**src/rtl/rotary_accum.sv**
```systemverilog
// Rotary encoder position accumulator with direction-aware acceleration,
// wrap/saturate arithmetic and a two-digit multiplexed hex display.
module rotary_accum #(
   parameter int ACCEL_WINDOW = 500000,
   parameter int SCAN_DIV     = 50000
) (
   input  logic       clk,
   input  logic       rst,
   input  logic       rot_cw,
   input  logic       rot_ccw,
   input  logic       wrap_en,
   input  logic       clear,
   output logic [7:0] pos,
   output logic       changed,
   output logic [6:0] hex_seg,
   output logic [1:0] hex_an
);

   localparam int GW = $clog2(ACCEL_WINDOW + 1);
   localparam int SW = $clog2(SCAN_DIV + 1);
   localparam logic [GW-1:0] GAP_MAX   = GW'(ACCEL_WINDOW);
   localparam logic [SW-1:0] SCAN_LAST = SW'(SCAN_DIV - 1);

   typedef enum logic [1:0] {
      IDLE,
      CW_RUN,
      CCW_RUN
   } accel_state_t;

   accel_state_t  state;
   logic [GW-1:0] gap;
   logic [SW-1:0] scan_cnt;
   logic          digit_sel;

   logic          accept_cw;
   logic          accept_ccw;
   logic          fast;
   logic [3:0]    step;
   logic [8:0]    sum;
   logic [8:0]    diff;
   logic [7:0]    pos_next;
   logic          digit_next;
   logic [3:0]    nibble;

   // Standard active-low hex glyphs, bit order {g,f,e,d,c,b,a}
   function automatic logic [6:0] hex_glyph(input logic [3:0] n);
      logic [6:0] g;
      case (n)
         4'h0: g = 7'b1000000;
         4'h1: g = 7'b1111001;
         4'h2: g = 7'b0100100;
         4'h3: g = 7'b0110000;
         4'h4: g = 7'b0011001;
         4'h5: g = 7'b0010010;
         4'h6: g = 7'b0000010;
         4'h7: g = 7'b1111000;
         4'h8: g = 7'b0000000;
         4'h9: g = 7'b0010000;
         4'hA: g = 7'b0001000;
         4'hB: g = 7'b0000011;
         4'hC: g = 7'b1000110;
         4'hD: g = 7'b0100001;
         4'hE: g = 7'b0000110;
         default: g = 7'b0001110;
      endcase
      return g;
   endfunction

   // Next position, step size and next display digit; simultaneous cw+ccw
   // cancels out, and clear overrides any pulse
   always_comb begin
      accept_cw  = rot_cw & ~rot_ccw & ~clear;
      accept_ccw = rot_ccw & ~rot_cw & ~clear;
      fast       = (gap < GAP_MAX) &&
                   ((accept_cw && state == CW_RUN) || (accept_ccw && state == CCW_RUN));
      step       = fast ? 4'd4 : 4'd1;
      sum        = {1'b0, pos} + {5'b0, step};
      diff       = {1'b0, pos} - {5'b0, step};
      pos_next   = pos;
      if (clear) begin
         pos_next = '0;
      end else if (accept_cw) begin
         pos_next = (sum[8] && !wrap_en) ? 8'hFF : sum[7:0];
      end else if (accept_ccw) begin
         pos_next = (diff[8] && !wrap_en) ? 8'h00 : diff[7:0];
      end
      digit_next = (scan_cnt == SCAN_LAST) ? ~digit_sel : digit_sel;
      nibble     = digit_next ? pos_next[7:4] : pos_next[3:0];
   end

   // Acceleration FSM and gap counter; a both-high cycle freezes everything
   always_ff @(posedge clk or posedge rst) begin
      if (rst) begin
         state <= IDLE;
         gap   <= GAP_MAX;
      end else if (clear) begin
         state <= IDLE;
         gap   <= GAP_MAX;
      end else if (accept_cw) begin
         state <= CW_RUN;
         gap   <= '0;
      end else if (accept_ccw) begin
         state <= CCW_RUN;
         gap   <= '0;
      end else if (!(rot_cw && rot_ccw)) begin
         if (gap == GAP_MAX) begin
            state <= IDLE;
         end else begin
            gap <= gap + 1'b1;
         end
      end
   end

   // Position register and one-cycle change strobe aligned with the new value
   always_ff @(posedge clk or posedge rst) begin
      if (rst) begin
         pos     <= '0;
         changed <= 1'b0;
      end else begin
         pos     <= pos_next;
         changed <= (pos_next != pos);
      end
   end

   // Digit scan and registered display outputs, glyph tracks the new position
   always_ff @(posedge clk or posedge rst) begin
      if (rst) begin
         scan_cnt  <= '0;
         digit_sel <= 1'b0;
         hex_an    <= 2'b10;
         hex_seg   <= 7'b1000000;
      end else begin
         scan_cnt  <= (scan_cnt == SCAN_LAST) ? '0 : scan_cnt + 1'b1;
         digit_sel <= digit_next;
         hex_an    <= digit_next ? 2'b01 : 2'b10;
         hex_seg   <= hex_glyph(nibble);
      end
   end

endmodule

```
**config.mk**
```make
export PLATFORM = asap7
export DESIGN_NAME = rotary_accum
export DESIGN_NICKNAME = d
export VERILOG_FILES = /design/src/rtl/rotary_accum.sv
export SDC_FILE = /design/constraint.sdc
export NUM_CORES = 1
export LEC_CHECK = 0
export ABC_AREA = 1
export BUFFER_PORTS_ARGS = -buffer_cell BUFx2_ASAP7_75t_R
export CAP_MARGIN = 20
export CORE_MARGIN = 1
export CORE_UTILIZATION = 45
export CORNER = TC
export DETAILED_ROUTE_END_ITERATION = 8
export MAX_ROUTING_LAYER = M5
export PLACE_DENSITY_LB_ADDON = 0.05
export SLEW_MARGIN = 30
export SYNTH_ARGS = -nofsm -noshare
export SYNTH_HDL_FRONTEND = slang
export SYNTH_SLANG_ARGS = --single-unit
export TNS_END_PERCENT = 100
```
**constraint.sdc**
```tcl
# times in ps, capacitances in fF
create_clock -name clk -period 600 [get_ports clk]
set_input_delay 90 -clock clk [delete_from_list [all_inputs] [get_ports clk]]
set_output_delay 90 -clock clk [all_outputs]
set_load 5 [all_outputs]
```
After elaboration in Yosys (flattened, before gate mapping)
Memories as Yosys holds them, arrays and structs flattened. A register that Yosys moved wholly into a read port is not among the register bits.
Cells that the tools add are included.
Operators by class
  shifts and indexed selects: 0
  reduce and logical (&&, ||, !) cells: 11
  multiply operators: 0
  div/mod/pow operators: 0
  equal/unequal tests: 7
  $add $sub $neg: 4
  multiplexer cells: 20
  magnitude comparators: 1
  bitwise gates (word level): 8
Operators by type and width (number)
  2-to-1 mux 19 bit: 5
  2-to-1 mux 8 bit: 5
  adder 19 x 1 -> 19 bit, second input constant: 1
  equality test 19 bit, second input constant: 1
  less-than comparator 19 bit, second input constant: 1
  adder 16 x 1 -> 16 bit, second input constant: 1
  equality test 16 bit, second input constant: 1
  2-to-1 mux 16 bit: 1
  2-to-1 mux 2 bit: 6
  adder 8 x 3 -> 9 bit: 1
  subtractor 8 x 3 -> 9 bit: 1
  != test 4 bit, second input constant: 2
  != test 8 bit: 1
  logical AND 1 bit: 6
  bitwise AND 1 bit: 4
  2-to-1 mux 4 bit: 1
  NOT 1 bit: 4
  AND reduction 2 bit: 2
  nonzero test 4 bit: 1
  2-to-1 mux 3 bit: 1
  equality test 2 x 1 -> 1 bit, second input constant: 1
  equality test 2 bit, second input constant: 1
  logical NOT 1 bit: 1
  logical OR 1 bit: 1
  2-to-1 mux 1 bit: 1
Storage, ports and cells
  ROM bits: 112
  register bits: 49
  output and inout bits: 18
  bits in writable memories: 0
  memories kept: 1
  latch bits: 0
Memories
  (no name shown): depth 16, width 7, rd ports 1, clocked after Yosys merged registers in 1, write ports 0, line 48  | case (n)

Longest topological paths before layout
Gate-level depths: netlist of run 1.
  depth in word-level cells: 14
  mapped depth: 17
  mapped depth without buffers: 17

Worst setup path before layout of run 1
No wires, ideal clock.
  path type: input -> register
  start point: input rot_cw
  end point: register hex_seg[2]
  data required time: 578.1 ps
  arrival: 454.1 ps
  setup time: 21.9 ps
  stages on the path: 15
  path slack: 124.0 ps
  path buffers: 0
  cell sequence: INVx2 NOR3x2 NAND2x2 NAND2x2 NAND2x2 NOR2x1 NOR3x1 FAx1 NAND2x1 AND2x2 AOI21x1 AOI21x1 AND2x4 NAND2x1 NAND2x2
Between the ends
  word-level cells in the longest chain between the ends: 14
RTL lines
  start, declared: line 9  | input logic rot_cw,
  NOT 1 bit: line 73  | accept_ccw = rot_ccw & ~rot_cw & ~clear;
  bitwise AND 1 bit (2 in a row): line 73
  logical AND 1 bit: line 75  | ((accept_cw && state == CW_RUN) || (accept_ccw && state == CCW_RUN));
  logical OR 1 bit: line 75
  logical AND 1 bit: line 74  | fast = (gap < GAP_MAX) &&
  2-to-1 mux 3 bit: line 76  | step = fast ? 4'd4 : 4'd1;
  subtractor 8 x 3 -> 9 bit: line 78  | diff = {1'b0, pos} - {5'b0, step};
  logical AND 1 bit: line 85  | pos_next = (diff[8] && !wrap_en) ? 8'h00 : diff[7:0];
  2-to-1 mux 8 bit: line 85
  2-to-1 mux 8 bit: line 84  | end else if (accept_ccw) begin
  2-to-1 mux 8 bit *: line 82  | end else if (accept_cw) begin
  2-to-1 mux 8 bit *: line 80  | if (clear) begin
  2-to-1 mux 4 bit *: line 88  | nibble = digit_next ? pos_next[7:4] : pos_next[3:0];
  end, declared: line 15  | output logic [6:0] hex_seg,
Mark *: on every way between the ends. The rest lies on a longest branch, timed or not.
A chain may end at the register's enable or synchronous reset.

Worst setup path in the final report of run 1
  start point: register gap[15]
  end point: register hex_seg[2]
Between the ends
  word-level cells in the longest chain between the ends: 10
RTL lines
  start, declared: line 31  | logic [GW-1:0] gap;
  start signal, assigned: line 109  | gap <= gap + 1'b1;
  less-than comparator 19 bit *: line 74
  logical AND 1 bit *: line 74
  2-to-1 mux 3 bit *: line 76
  subtractor 8 x 3 -> 9 bit: line 78
  logical AND 1 bit: line 85
  2-to-1 mux 8 bit: line 85
  2-to-1 mux 8 bit: line 84
  2-to-1 mux 8 bit *: line 82
  2-to-1 mux 8 bit *: line 80
  2-to-1 mux 4 bit *: line 88
Marks and branches as above.

==> results of run 1 <==
==> flip-flops by register name, indices dropped and copies added, names as in the netlist <==
register,count
hex_seg,7
state,2
changed,1
scan_cnt,16
hex_an,2
pos,8
gap,19
==> stage by stage <==
stage / std cells / area [µm²] / utilization (%) / hold WS [ps] / total power (W)
5_1_grt: 643 / 69.4 / 50.8 / 55.2 / 0.000283
3_3_place_gp: 635 / 68.5 / 50.1 / 52.1 / 0.000218
3_5_place_dp: 635 / 68.5 / 50.1 / 53.9 / 0.000218
4_1_cts: 643 / 69.4 / 50.8 / 54.5 / 0.000274
2_1_floorplan: 535 / 65.5 / - / 50.9 / 0.000203
6_report: 643 / 69.4 / 50.8 / 53.6 / 0.000272
==> metal layers <==
metal / vias to the layer above / routed length (µm) / track usage (%)
M1: 1636 / - / -
M2: 2371 / 483 / 18.1
M3: 162 / 540 / 14.4
M4: 17 / 71 / 1.85
M5: 0 / 16 / 1.41
M6: 0 / 0 / -
M7: - / 0 / -
==> report_power, final <==
part	internal (W)	switching, W	leakage [nW]	total, W
Sequential	0.0000843	0.0000112	8.66	0.0000955
Combinational	0.0000421	0.0000775	39.8	0.000120
Clock	0.0000181	0.0000391	0.918	0.0000572
==> critical path, stage by stage, from the launching register on <==
cell and delay, ps:
DFFASRHQNx1 79, INVx1 28, NAND3x2 26, INVx1 25, NAND2x2 19, NAND2x2 14, NOR2x1 30, NOR3x1 30
FAx1 53, NAND2x1 27, AND2x2 28, AOI21x1 13, AOI21x1 59, AND2x4 34, NAND2x1 12, NAND2x2 15
==> worst min-delay path by stage <==
stage	start	to	slack, ps	cells after the start
after floorplan	scan_cnt[0]	scan_cnt[0]	51	0
after global routing	scan_cnt[0]	scan_cnt[0]	55	0
after CTS	scan_cnt[0]	scan_cnt[0]	54	0
after global placement	scan_cnt[0]	scan_cnt[0]	52	0
after detailed placement	scan_cnt[0]	scan_cnt[0]	54	0
final	scan_cnt[0]	scan_cnt[0]	54	0
==> cells in the final DEF (no fill, tap or decap), types with 3 or more instances in the layout <==
| master | netlist | layout |
|---|---|---|
| AND2x2 | 16 | 16 |
| AND3x1 | 12 | 12 |
| AND4x1 | 4 | 4 |
| AO21x1 | 22 | 22 |
| AO22x1 | 3 | 3 |
| AO32x1 | 4 | 4 |
| AOI21x1 | 34 | 34 |
| AOI22x1 | 8 | 8 |
| BUFx2 | 6 | 23 |
| BUFx4 | 0 | 5 |
| DFFASRHQNx1 | 55 | 55 |
| INVx1 | 79 | 78 |
| INVx2 | 7 | 8 |
| NAND2x1 | 49 | 49 |
| NAND2x2 | 10 | 10 |
| NAND3x1 | 11 | 11 |
| NOR2x1 | 50 | 50 |
| NOR2x2 | 5 | 5 |
| NOR3x1 | 7 | 7 |
| NOR3x2 | 3 | 3 |
| OA21x2 | 7 | 7 |
| OAI21x1 | 36 | 36 |
| OR3x1 | 6 | 6 |
| OR4x1 | 5 | 5 |
| TIEHIx1 | 1 | 55 |
| XOR2x2 | 23 | 23 |
==> logic make-up after synthesis <==
| group | count (synthesis) |
|---|---|
| simple gates | 185 |
| compound gates | 117 |
| buf+inv | 99 |
| flops | 55 |
| xor+xnor | 23 |
| fa+ha+maj | 1 |
| other cells | 1 |
==> layout make-up <==
type | instances | area [µm²] | share of cell area (%)
Inverter | 88 | 4.04 | 5.82
Clock buffer | 5 | 0.510 | 0.735
Tap cell | 86 | 2.51 | 3.61
Clock inverter | 3 | 0.481 | 0.693
Multi-Input combinational cell | 326 | 36.8 | 53.0
Sequential cell | 55 | 20.8 | 30.0
Tie cell | 55 | 2.41 | 3.46
Timing Repair Buffer | 25 | 1.85 | 2.67
==> qor.csv, run 1 <==
stage,metric,value,unit
floorplan,die_area,192,µm²
sta,rsz0062_at_grt,false,
synthesis,avgSynthCellArea,0.131,µm²
sta,setup_viol_count_final,0,
synthesis,synthAdderAreaFrac,0.323,%
synthesis,synth_sequential_area_ratio,33.0,%
setup_path,critPathCapture,hex_seg[2],
clocking,htree_levels,2,
finish,nFillCells,742,
synthesis,syn_inst,481,
sta,worst_pin_slew,195,ps
flow_run,drv_cap,0,
place,gp_congestion,0.587,
sta,skew,5.28,ps
finish,nNetsFinal,563,
sta,relSlewSlack,39.0,%
clocking,clkLatencyLatePin,62,ps
detailed_routing,drc,0,
detailed_routing,detail_route.vias_per_cell,6.51,
setup_path,worstSetupStartpointType,register,
synthesis,synth_comb_area_leader,simple AND/OR/NAND/NOR gates,
worst_hold_path,hold_path_class,reg -> reg,
finish,synthToLayoutAreaGrowth,9.92,%
setup_path,required,644,ps
detailed_routing,wirelength,1.11,mm
synthesis,synth_xor_area_share,5.84,%
setup_path,r2r_slack,86,ps
detailed_routing,drtIter0Drc,74,
floorplan,core.rowCount,43,
synthesis,yosysTopAreaCellShare,33.0,%
setup_path,r2r-end,hex_seg[2],
clocking,post-cts-setup-buffers,0,
synthesis,async_reset_ff_share,100,%
synthesis,syn-cell-area,63.2,µm²
pwr,leakage,49.4,nW
finish,drive_gt1_share,20.3,%
place,dp_hpwl,882,µm
clocking,path_clk_slew,33,ps
grt,grt_start_max_net_pins,40,
clocking,tritoncts,built,
detailed_routing,wl_per_cell,1.73,µm
sta,fmax,1.94,GHz
grt,grt_pass1_wl,1.83,mm
sta,finalCriticalPeriod,514,ps
clocking,clockBufferDepth,2,
place,io_buffer_count,23,
sta,tns,0,ps
sta,drv_slew,0,
setup_path,crit_type,reg -> reg,
floorplan,io_pins,24,
clocking,numCtsBuffers,5,
synthesis,synth_top_flop_cell,DFFASRHQNx1,
synthesis,synth_commonest_cells,"INVx1 (79), DFFASRHQNx1 (55), NOR2x1 (50)",
synthesis,post-synth-top-count-cell,INVx1,
floorplan,initial_core_util,46.2,%
synthesis,synth-simple-area-share,31.1,%
setup_path,r2r_start,gap[15],
sta,fin_crit_sh,85.7,%
finish,antenna_cells,0,
floorplan,fp.dieH,13.8,µm
clocking,hold_buffers,0,
setup_path,cp-end-kind,register,
sta,hold_viol,0,
place,place_ws,66.0,ps
pwr,power_density,3920,nW/µm²
detailed_routing,antenna_left,0,
outcome,status,"finished, final reports clean",
synthesis,ys_top_cells_by_area,"DFFASRHQNx1 (33%), NOR2x1 (6.9%), NAND2x1 (6.8%)",
synthesis,ys_types,37,
detailed_routing,vias,4186,
setup_path,path_max_fanout,10,
clocking,cts_sinks,55,
setup_path,crit_arrival,559,ps
synthesis,synth-seq-cells,55,
setup_path,ff2ff_path_depth,15,
grt,track_usage,9.55,%
floorplan,core,137,µm²
synthesis,yosys_warnings,1,
setup_path,startpoint,gap[15],
grt,overflow,0,
clocking,cts-resized-gates,0,
grt,first_global_vias,3810,
detailed_routing,dr.pass1.iters,3,
floorplan,die_w,13.8,µm
clocking,cts-root-buf,BUFx4,
pwr,ir_worst_vdd,1.49,mV
synthesis,synth_compound_area_share,21.0,%
sta,setup_slack,85.5,ps
synthesis,synth_top_cell_by_area,DFFASRHQNx1,
No activity file was read; power rests on OpenSTA's default activity.
==> inputs of run 2 (changes only) <==
--- a/config.mk
+++ b/config.mk
@@ -14,6 +14,7 @@
 export DETAILED_ROUTE_END_ITERATION = 8
 export MAX_ROUTING_LAYER = M5
 export PLACE_DENSITY_LB_ADDON = 0.05
+export REMOVE_ABC_BUFFERS = 1
 export SLEW_MARGIN = 30
 export SYNTH_ARGS = -nofsm -noshare
 export SYNTH_HDL_FRONTEND = slang
==> run 2 against run 1 <==
- non-clock buffer count stayed put
- setup slack improved by 4.7 ps
- critical endpoint unchanged
- largest power group unchanged
- highest routed layer unchanged
- final cell count unchanged
- via count decreased by 2.8%
==> qor.csv, run 2 (same netlist as run 1, synthesis figures left out) <==
stage,metric,value,unit,change
finish,reg_top3,"gap x19, scan_cnt x16, pos x8",,
sta,setup_slack,90.2,ps,+4.68 ps
finish,nFillCells,775,,+4.4%
sta,fin_crit_sh,85.0,%,-0.78 points
setup_path,crit_arrival,554,ps,-5 ps
sta,worst_pin_slew,180,ps,-14.9 ps
outcome,status,"finished, final reports clean",,
setup_path,cp-end-kind,register,,
clocking,cts-resized-gates,0,,unchanged
detailed_routing,vias,4069,,-2.8%
sta,skew,3.95,ps,-1.34 ps
finish,antenna_cells,0,,unchanged
worst_hold_path,hold_path_class,reg -> reg,,
clocking,numCtsBuffers,5,,unchanged
clocking,path_clk_slew,29,ps,-3 ps
finish,synthToLayoutAreaGrowth,9.74,%,
flow_run,drv_cap,0,,unchanged
place,dp_hpwl,888,µm,+0.76%
place,placed_cells,635,,unchanged
clocking,clkLatencyLatePin,60,ps,-2 ps
setup_path,cp_top_family,simple AND/OR/NAND/NOR gates,,
finish,regMostFlops,gap,,
setup_path,required,644,ps,about the same
clocking,htree_levels,2,,unchanged
setup_path,crit_type,reg -> reg,,
pwr,ir_worst_vdd,1.46,mV,-2.5%
setup_path,cpPeakStageDelay,76,ps,-4 ps
clocking,cts_sinks,55,,unchanged
detailed_routing,detail_route.vias_per_cell,6.33,,-2.8%
place,gp_congestion,0.561,,-4.4%
setup_path,cpMaxStageDelayCell,DFFASRHQNx1,,
place,io_buffer_count,23,,unchanged
sta,hold_viol,0,,unchanged
floorplan,fp.dieH,13.8,µm,unchanged
sta,fmax,1.96,GHz,+0.92%
setup_path,worstSetupStartpointType,register,,
sta,relSlewSlack,43.7,%,+4.6 points
grt,first_global_vias,3965,,+4.1%
detailed_routing,wl_m2,464,µm,-3.9%
finish,nNetsFinal,563,,unchanged
grt,track_usage,9.75,%,+0.20 points
detailed_routing,wirelength,1.11,mm,-0.27%
place,place_ws,63.0,ps,-3.07 ps
finish,largest_register_ffs,19,,unchanged
clocking,tritoncts,built,,
finish,final_cell_mix,"INVx1 (78), DFFASRHQNx1 (55), TIEHIx1 (55)",,
detailed_routing,drtIter0Drc,67,,-9.5%
sta,finalCriticalPeriod,510,ps,-4.68 ps
clocking,clockBufferDepth,2,,unchanged
detailed_routing,wl_per_cell,1.73,µm,-0.27%
clocking,post-cts-setup-buffers,0,,unchanged
floorplan,die_w,13.8,µm,unchanged
floorplan,die_area,192,µm²,unchanged
setup_path,path_cells,INVx1 -> NAND3x2 -> INVx1 -> NAND2x2 -> NAND2x2 -> NOR2x1 -> NOR3x1 -> FAx1 -> NAND2x1 -> AND2x2 -> AOI21x1 -> AOI21x1 -> AND2x4 -> NAND2x1 -> NAND2x2,,
grt,overflow,0,,unchanged
floorplan,io_pins,24,,unchanged
setup_path,path_buf_inv,2,,unchanged
finish,fin_cells,643,,unchanged
pwr,power_density,3960,nW/µm²,+0.93%
detailed_routing,wl_m4,43,µm,-39%
grt,grt_pass1_wl,1.88,mm,+2.6%
detailed_routing,antenna_left,0,,unchanged
sta,setup_viol_count_final,0,,unchanged
clocking,hold_buffers,0,,unchanged
sta,tns,0,ps,unchanged
finish,final_common_cell,INVx1,,
setup_path,cp_common_cell,NAND2x2,,
grt,grt_start_max_net_pins,56,,+40%
finish,drive_gt1_share,20.3,%,unchanged
finish,multiInputGateArea,36.8,µm²,unchanged
detailed_routing,wl_m3,580,µm,+7.4%
clocking,cts-root-buf,BUFx4,,
sta,rsz0062_at_grt,false,,
detailed_routing,dr.pass1.iters,4,,+1
sta,drv_slew,0,,unchanged
setup_path,path_max_fanout,10,,unchanged
pwr,leakage,49.5,nW,+0.32%
detailed_routing,top_layer,M5,,
floorplan,core.rowCount,43,,unchanged
floorplan,initial_core_util,46.2,%,unchanged
detailed_routing,drc,0,,unchanged
finish,seqCellArea,20.8,µm²,unchanged
floorplan,core,137,µm²,unchanged
[run 2: layer usage]
layer,vias up,global-route usage (%)
M1,1637,-
M3,104,15.7
M5,0,1.73
M4,19,1.56
M7,-,-
M6,0,-
M2,2309,17.3
[run 2: path summary, 6_finish.rpt]
path	start	to	slack (ps)	cells past startpoint
setup / recovery	gap[15]	hex_seg[2]	90	15
hold / removal	scan_cnt[0]	scan_cnt[0]	54	0
min in group asynchronous	rst	scan_cnt[5]	77	3
max in group asynchronous	rst	gap[18]	434	3
setup reg to reg	gap[15]	hex_seg[2]	90	15
hold reg to reg	scan_cnt[0]	scan_cnt[0]	54	0
[run 2: worst register-to-register path, stage by stage, from the launching register on]
cell and delay, ps:
DFFASRHQNx1 76, INVx1 27, NAND3x2 26, INVx1 27, NAND2x2 20, NAND2x2 14
NOR2x1 31, NOR3x1 30, FAx1 52, NAND2x1 26, AND2x2 28, AOI21x1 13
AOI21x1 59, AND2x4 36, NAND2x1 12, NAND2x2 16
[run 2: area by class of cell]
type / count / share of cell area (%)
Inverter: 88 / 5.83
Clock inverter: 1 / 0.126
Clock buffer: 7 / 1.14
Multi-Input combinational cell: 326 / 53.1
Sequential cell: 55 / 30.1
Tie cell: 55 / 3.47
Timing Repair Buffer: 25 / 2.67
Tap cell: 86 / 3.62
[run 2: per-stage QoR]
step | utilization, % | hold WS (ps) | total power, W | cell area, µm²
6_report | 50.7 | 53.6 | 0.000274 | 69.3
5_1_grt | 50.7 | 54.9 | 0.000287 | 69.3
4_1_cts | 50.7 | 53.9 | 0.000277 | 69.3
3_5_place_dp | 50.1 | 53.2 | 0.000218 | 68.5
3_3_place_gp | 50.1 | 52.4 | 0.000218 | 68.5
2_1_floorplan | - | 50.9 | 0.000199 | 64.1
[run 2: power breakdown]
group / total [W] / switching, W / internal, W
logic: 0.000119 / 0.0000772 / 0.0000421
clock network: 0.0000596 / 0.0000350 / 0.0000247
registers: 0.0000955 / 0.0000112 / 0.0000844
total: 0.000274 / 0.000123 / 0.000151
==> inputs of run 3 (changes only) <==
--- a/config.mk
+++ b/config.mk
@@ -5,7 +5,7 @@
 export SDC_FILE = /design/constraint.sdc
 export NUM_CORES = 1
 export LEC_CHECK = 0
-export ABC_AREA = 1
+export ABC_AREA = 0
 export BUFFER_PORTS_ARGS = -buffer_cell BUFx2_ASAP7_75t_R
 export CAP_MARGIN = 20
 export CORE_MARGIN = 1
==> constraint.sdc (replaced) <==
# times in ps, capacitances in fF
create_clock -name clk -period 505 [get_ports clk]
set_input_delay 75.75 -clock clk [delete_from_list [all_inputs] [get_ports clk]]
set_output_delay 75.75 -clock clk [all_outputs]
set_load 5 [all_outputs]
==> run 3 against run 2 <==
- power rose by 6.8%
- fmax is 4.0% higher
- synthesized cell count down 20%
- non-clock buffer count is 21 higher
- core utilization is 1.8 points higher
- final cell count shrank 14%
- sequential power grew 9.9%
- combinational power fell by 9%
- first-iteration DRC count is 31% higher
- critical path depth down 1
- critical path type unchanged
- critical endpoint is now hex_seg[0]
- largest power group unchanged
- highest routed layer unchanged
==> qor.csv, run 3 <==
stage,metric,value,unit,change
grt,first_global_vias,3438,,-13%
floorplan,die_area,168,µm²,-13%
place,placed_cells,541,,-15%
setup_path,r2r-end,hex_seg[0],,
outcome,status,"finished, final reports clean",,
synthesis,syn_inst,383,,-20%
synthesis,synth_top_flop_cell,DFFASRHQNx1,,
clocking,clkLatencyLatePin,61,ps,about the same
place,dp_hpwl,756,µm,-15%
detailed_routing,vias,3670,,-9.8%
setup_path,cpPeakStageDelay,73,ps,-3 ps
detailed_routing,wl_m4,59,µm,+37%
sta,hold_viol,0,,unchanged
pwr,power_density,4740,nW/µm²,+20%
finish,synthToLayoutAreaGrowth,14.6,%,
finish,reg_top3,"gap x19, scan_cnt x16, pos x8",,
setup_path,worstSetupStartpointType,register,,
setup_path,path_cells,AND5x1 -> OR5x1 -> OA211x2 -> OR2x6 -> NOR2x1 -> FAx1 -> BUFx3 -> INVx1 -> OA222x2 -> AO22x2 -> BUFx6f -> XNOR2x1 -> AND3x1 -> OR3x1,,
sta,relSlewSlack,57.2,%,+14 points
sta,finalCriticalPeriod,490,ps,-19.8 ps
clocking,path_clk_slew,33,ps,+4 ps
sta,worst_pin_slew,137,ps,-43.3 ps
synthesis,synth_sequential_area_ratio,38.6,%,+5.6 points
place,gp_congestion,0.583,,+3.8%
floorplan,core,118,µm²,-14%
setup_path,cpMaxStageDelayCell,DFFASRHQNx1,,
clocking,tritoncts,built,,
grt,grt_start_max_net_pins,32,,-43%
clocking,htree_levels,2,,unchanged
clocking,cts-root-buf,BUFx4,,
finish,drive_gt1_share,28.5,%,+8.2 points
detailed_routing,wirelength,981,µm,-12%
sta,skew,5.56,ps,+1.61 ps
sta,fmax,2.04,GHz,+4.0%
clocking,hold_buffers,0,,unchanged
place,io_buffer_count,23,,unchanged
floorplan,fp.dieH,13.0,µm,-6.5%
detailed_routing,wl_per_cell,1.78,µm,+3.1%
pwr,leakage,47.5,nW,-4.2%
synthesis,ys_top_cells_by_area,"DFFASRHQNx1 (39%), OR3x1 (4.7%), AO21x1 (3.9%)",,
floorplan,io_pins,24,,unchanged
synthesis,post-synth-top-count-cell,DFFASRHQNx1,,
place,place_ws,4.21,ps,-58.7 ps
setup_path,ff2ff_path_depth,14,,-1
sta,setup_viol_count_final,0,,unchanged
synthesis,yosys_warnings,1,,unchanged
setup_path,path_max_fanout,9,,-1
setup_path,crit_arrival,535,ps,-19 ps
synthesis,synth-seq-cells,55,,unchanged
synthesis,async_reset_ff_share,100,%,unchanged
detailed_routing,antenna_left,0,,unchanged
floorplan,core.rowCount,40,,-7.0%
finish,fin_cells,551,,-14%
setup_path,cp-end-kind,register,,
floorplan,die_w,13.0,µm,-6.5%
clocking,cts_sinks,55,,unchanged
floorplan,initial_core_util,45.8,%,-0.39 points
finish,final_area,61.9,µm²,-11%
finish,final_cell_mix,"DFFASRHQNx1 (55), TIEHIx1 (55), INVx1 (38)",,
clocking,numCtsBuffers,5,,unchanged
setup_path,required,550,ps,-94 ps
finish,antenna_cells,0,,unchanged
flow_run,drv_cap,0,,unchanged
finish,regMostFlops,gap,,
setup_path,r2r_start,gap[9],,
synthesis,synth_commonest_cells,"DFFASRHQNx1 (55), INVx1 (39), OR3x1 (29)",,
grt,track_usage,9.70,%,-0.053 points
place,placed_area,60.5,µm²,-12%
sta,drv_slew,0,,unchanged
synthesis,yosysTopAreaCellShare,38.6,%,+5.6 points
grt,grt_pass1_wl,1.63,mm,-13%
detailed_routing,wl_m2,409,µm,-12%
finish,final_core_util,52.5,%,+1.8 points
finish,nNetsFinal,477,,-15%
setup_path,r2r_slack,15,ps,-75 ps
setup_path,crit_type,reg -> reg,,
detailed_routing,wl_m3,497,µm,-14%
detailed_routing,drc,0,,unchanged
sta,fin_crit_sh,97.0,%,+12 points
detailed_routing,drtIter0Drc,88,,+31%
pwr,ir_worst_vdd,3.09,mV,+110%
detailed_routing,detail_route.vias_per_cell,6.66,,+5.3%
synthesis,syn-cell-area,54.0,µm²,-15%
sta,tns,0,ps,unchanged
clocking,clockBufferDepth,2,,unchanged
grt,overflow,0,,unchanged
worst_hold_path,hold_path_class,in -> async,,
synthesis,ys_types,41,,+11%
finish,largest_register_ffs,19,,unchanged
detailed_routing,dr.pass1.iters,4,,unchanged
sta,setup_slack,15.0,ps,-75.2 ps
synthesis,synth_top_cell_by_area,DFFASRHQNx1,,
synthesis,avgSynthCellArea,0.141,µm²,+7.3%
==> run 3: cell count changes after synthesis, moves of 11 or more <==
cell,before,now
NOR2x1,50,21
OAI21x1,36,15
XOR2x2,23,11
NAND2x1,49,19
AOI21x1,34,9
AND3x1,12,23
AND4x1,4,15
OR2x2,1,14
INVx1,79,39
XNOR2x2,0,11
OR3x1,6,29
==> run 3: where the power goes <==
group	leakage (nW)	switching [W]	internal, W
clock network	1.36	0.0000441	0.0000361
registers	8.65	0.00000792	0.0000970
logic	37.5	0.0000626	0.0000454
==> run 3: layer usage <==
| layer | vias up | part of all wire [%] | track usage, % |
|---|---|---|---|
| M1 | 1446 | - | - |
| M6 | 0 | 0 | - |
| M3 | 131 | 51 | 15.4 |
| M4 | 17 | 6.0 | 1.72 |
| M7 | - | 0 | - |
| M5 | 0 | 1.4 | 1.36 |
| M2 | 2076 | 42 | 17.8 |
==> run 3: what timing repair did <==
item	in CTS	in global routing
setup endpoints to repair	1	6
setup buffers	1	1
resized for setup	0	4
pin swaps	2	2
==> run 3: critical path: cells and delay by family (launching register included) <==
kind                     cells  cell delay (ps)
AO/OA/AOI/OAI                3              105
flip-flops                   1               73
buffers and inverters        3               59
XOR/XNOR                     1               22
adder cells (fa/ha/maj)      1               41
AND/OR/NAND/NOR              6              171
==> run 3: stage by stage <==
step	total power (W)	hold WS, ps
global placement	0.000213	55.5
CTS	0.000294	43.3
finish	0.000293	39.9
floorplan	0.000191	53.4
detailed placement	0.000213	56.9
global route	0.000305	43.0
==> run 3: area by class of cell <==
class	instances	area [µm²]
well taps	80	2.33
multi-input cells	267	29.7
clock inverters	1	0.117
flip-flops and latches	55	20.8
repair buffers	46	3.75
clock buffers	7	0.919
inverters	40	1.81
fillers	657	55.9
tie cells	55	2.41
==> run 3: worst max path at each step <==
stage / startpoint / to / slack, ps
CTS: gap[9] / hex_seg[3] / 0.8
detailed placement: gap[10] / hex_seg[0] / 4
global route: gap[9] / hex_seg[0] / -0.6
finish: gap[9] / hex_seg[0] / 15
floorplan: gap[10] / hex_seg[3] / -28
global placement: gap[10] / hex_seg[0] / 9
==> run 3: cells by family (layout without fill, tap and decap cells) <==
| logic type | count (synthesis) | after routing | share of synthesized area, % |
|---|---|---|---|
| simple gates | 155 | 155 | 26.8 |
| compound gates | 85 | 85 | 19.7 |
| buf+inv | 60 | 94 | 6.62 |
| flops | 55 | 55 | 38.6 |
| xor+xnor | 25 | 25 | 7.51 |
| fa+ha+maj | 2 | 2 | 0.621 |
| other cells | 1 | 55 | 0.0810 |
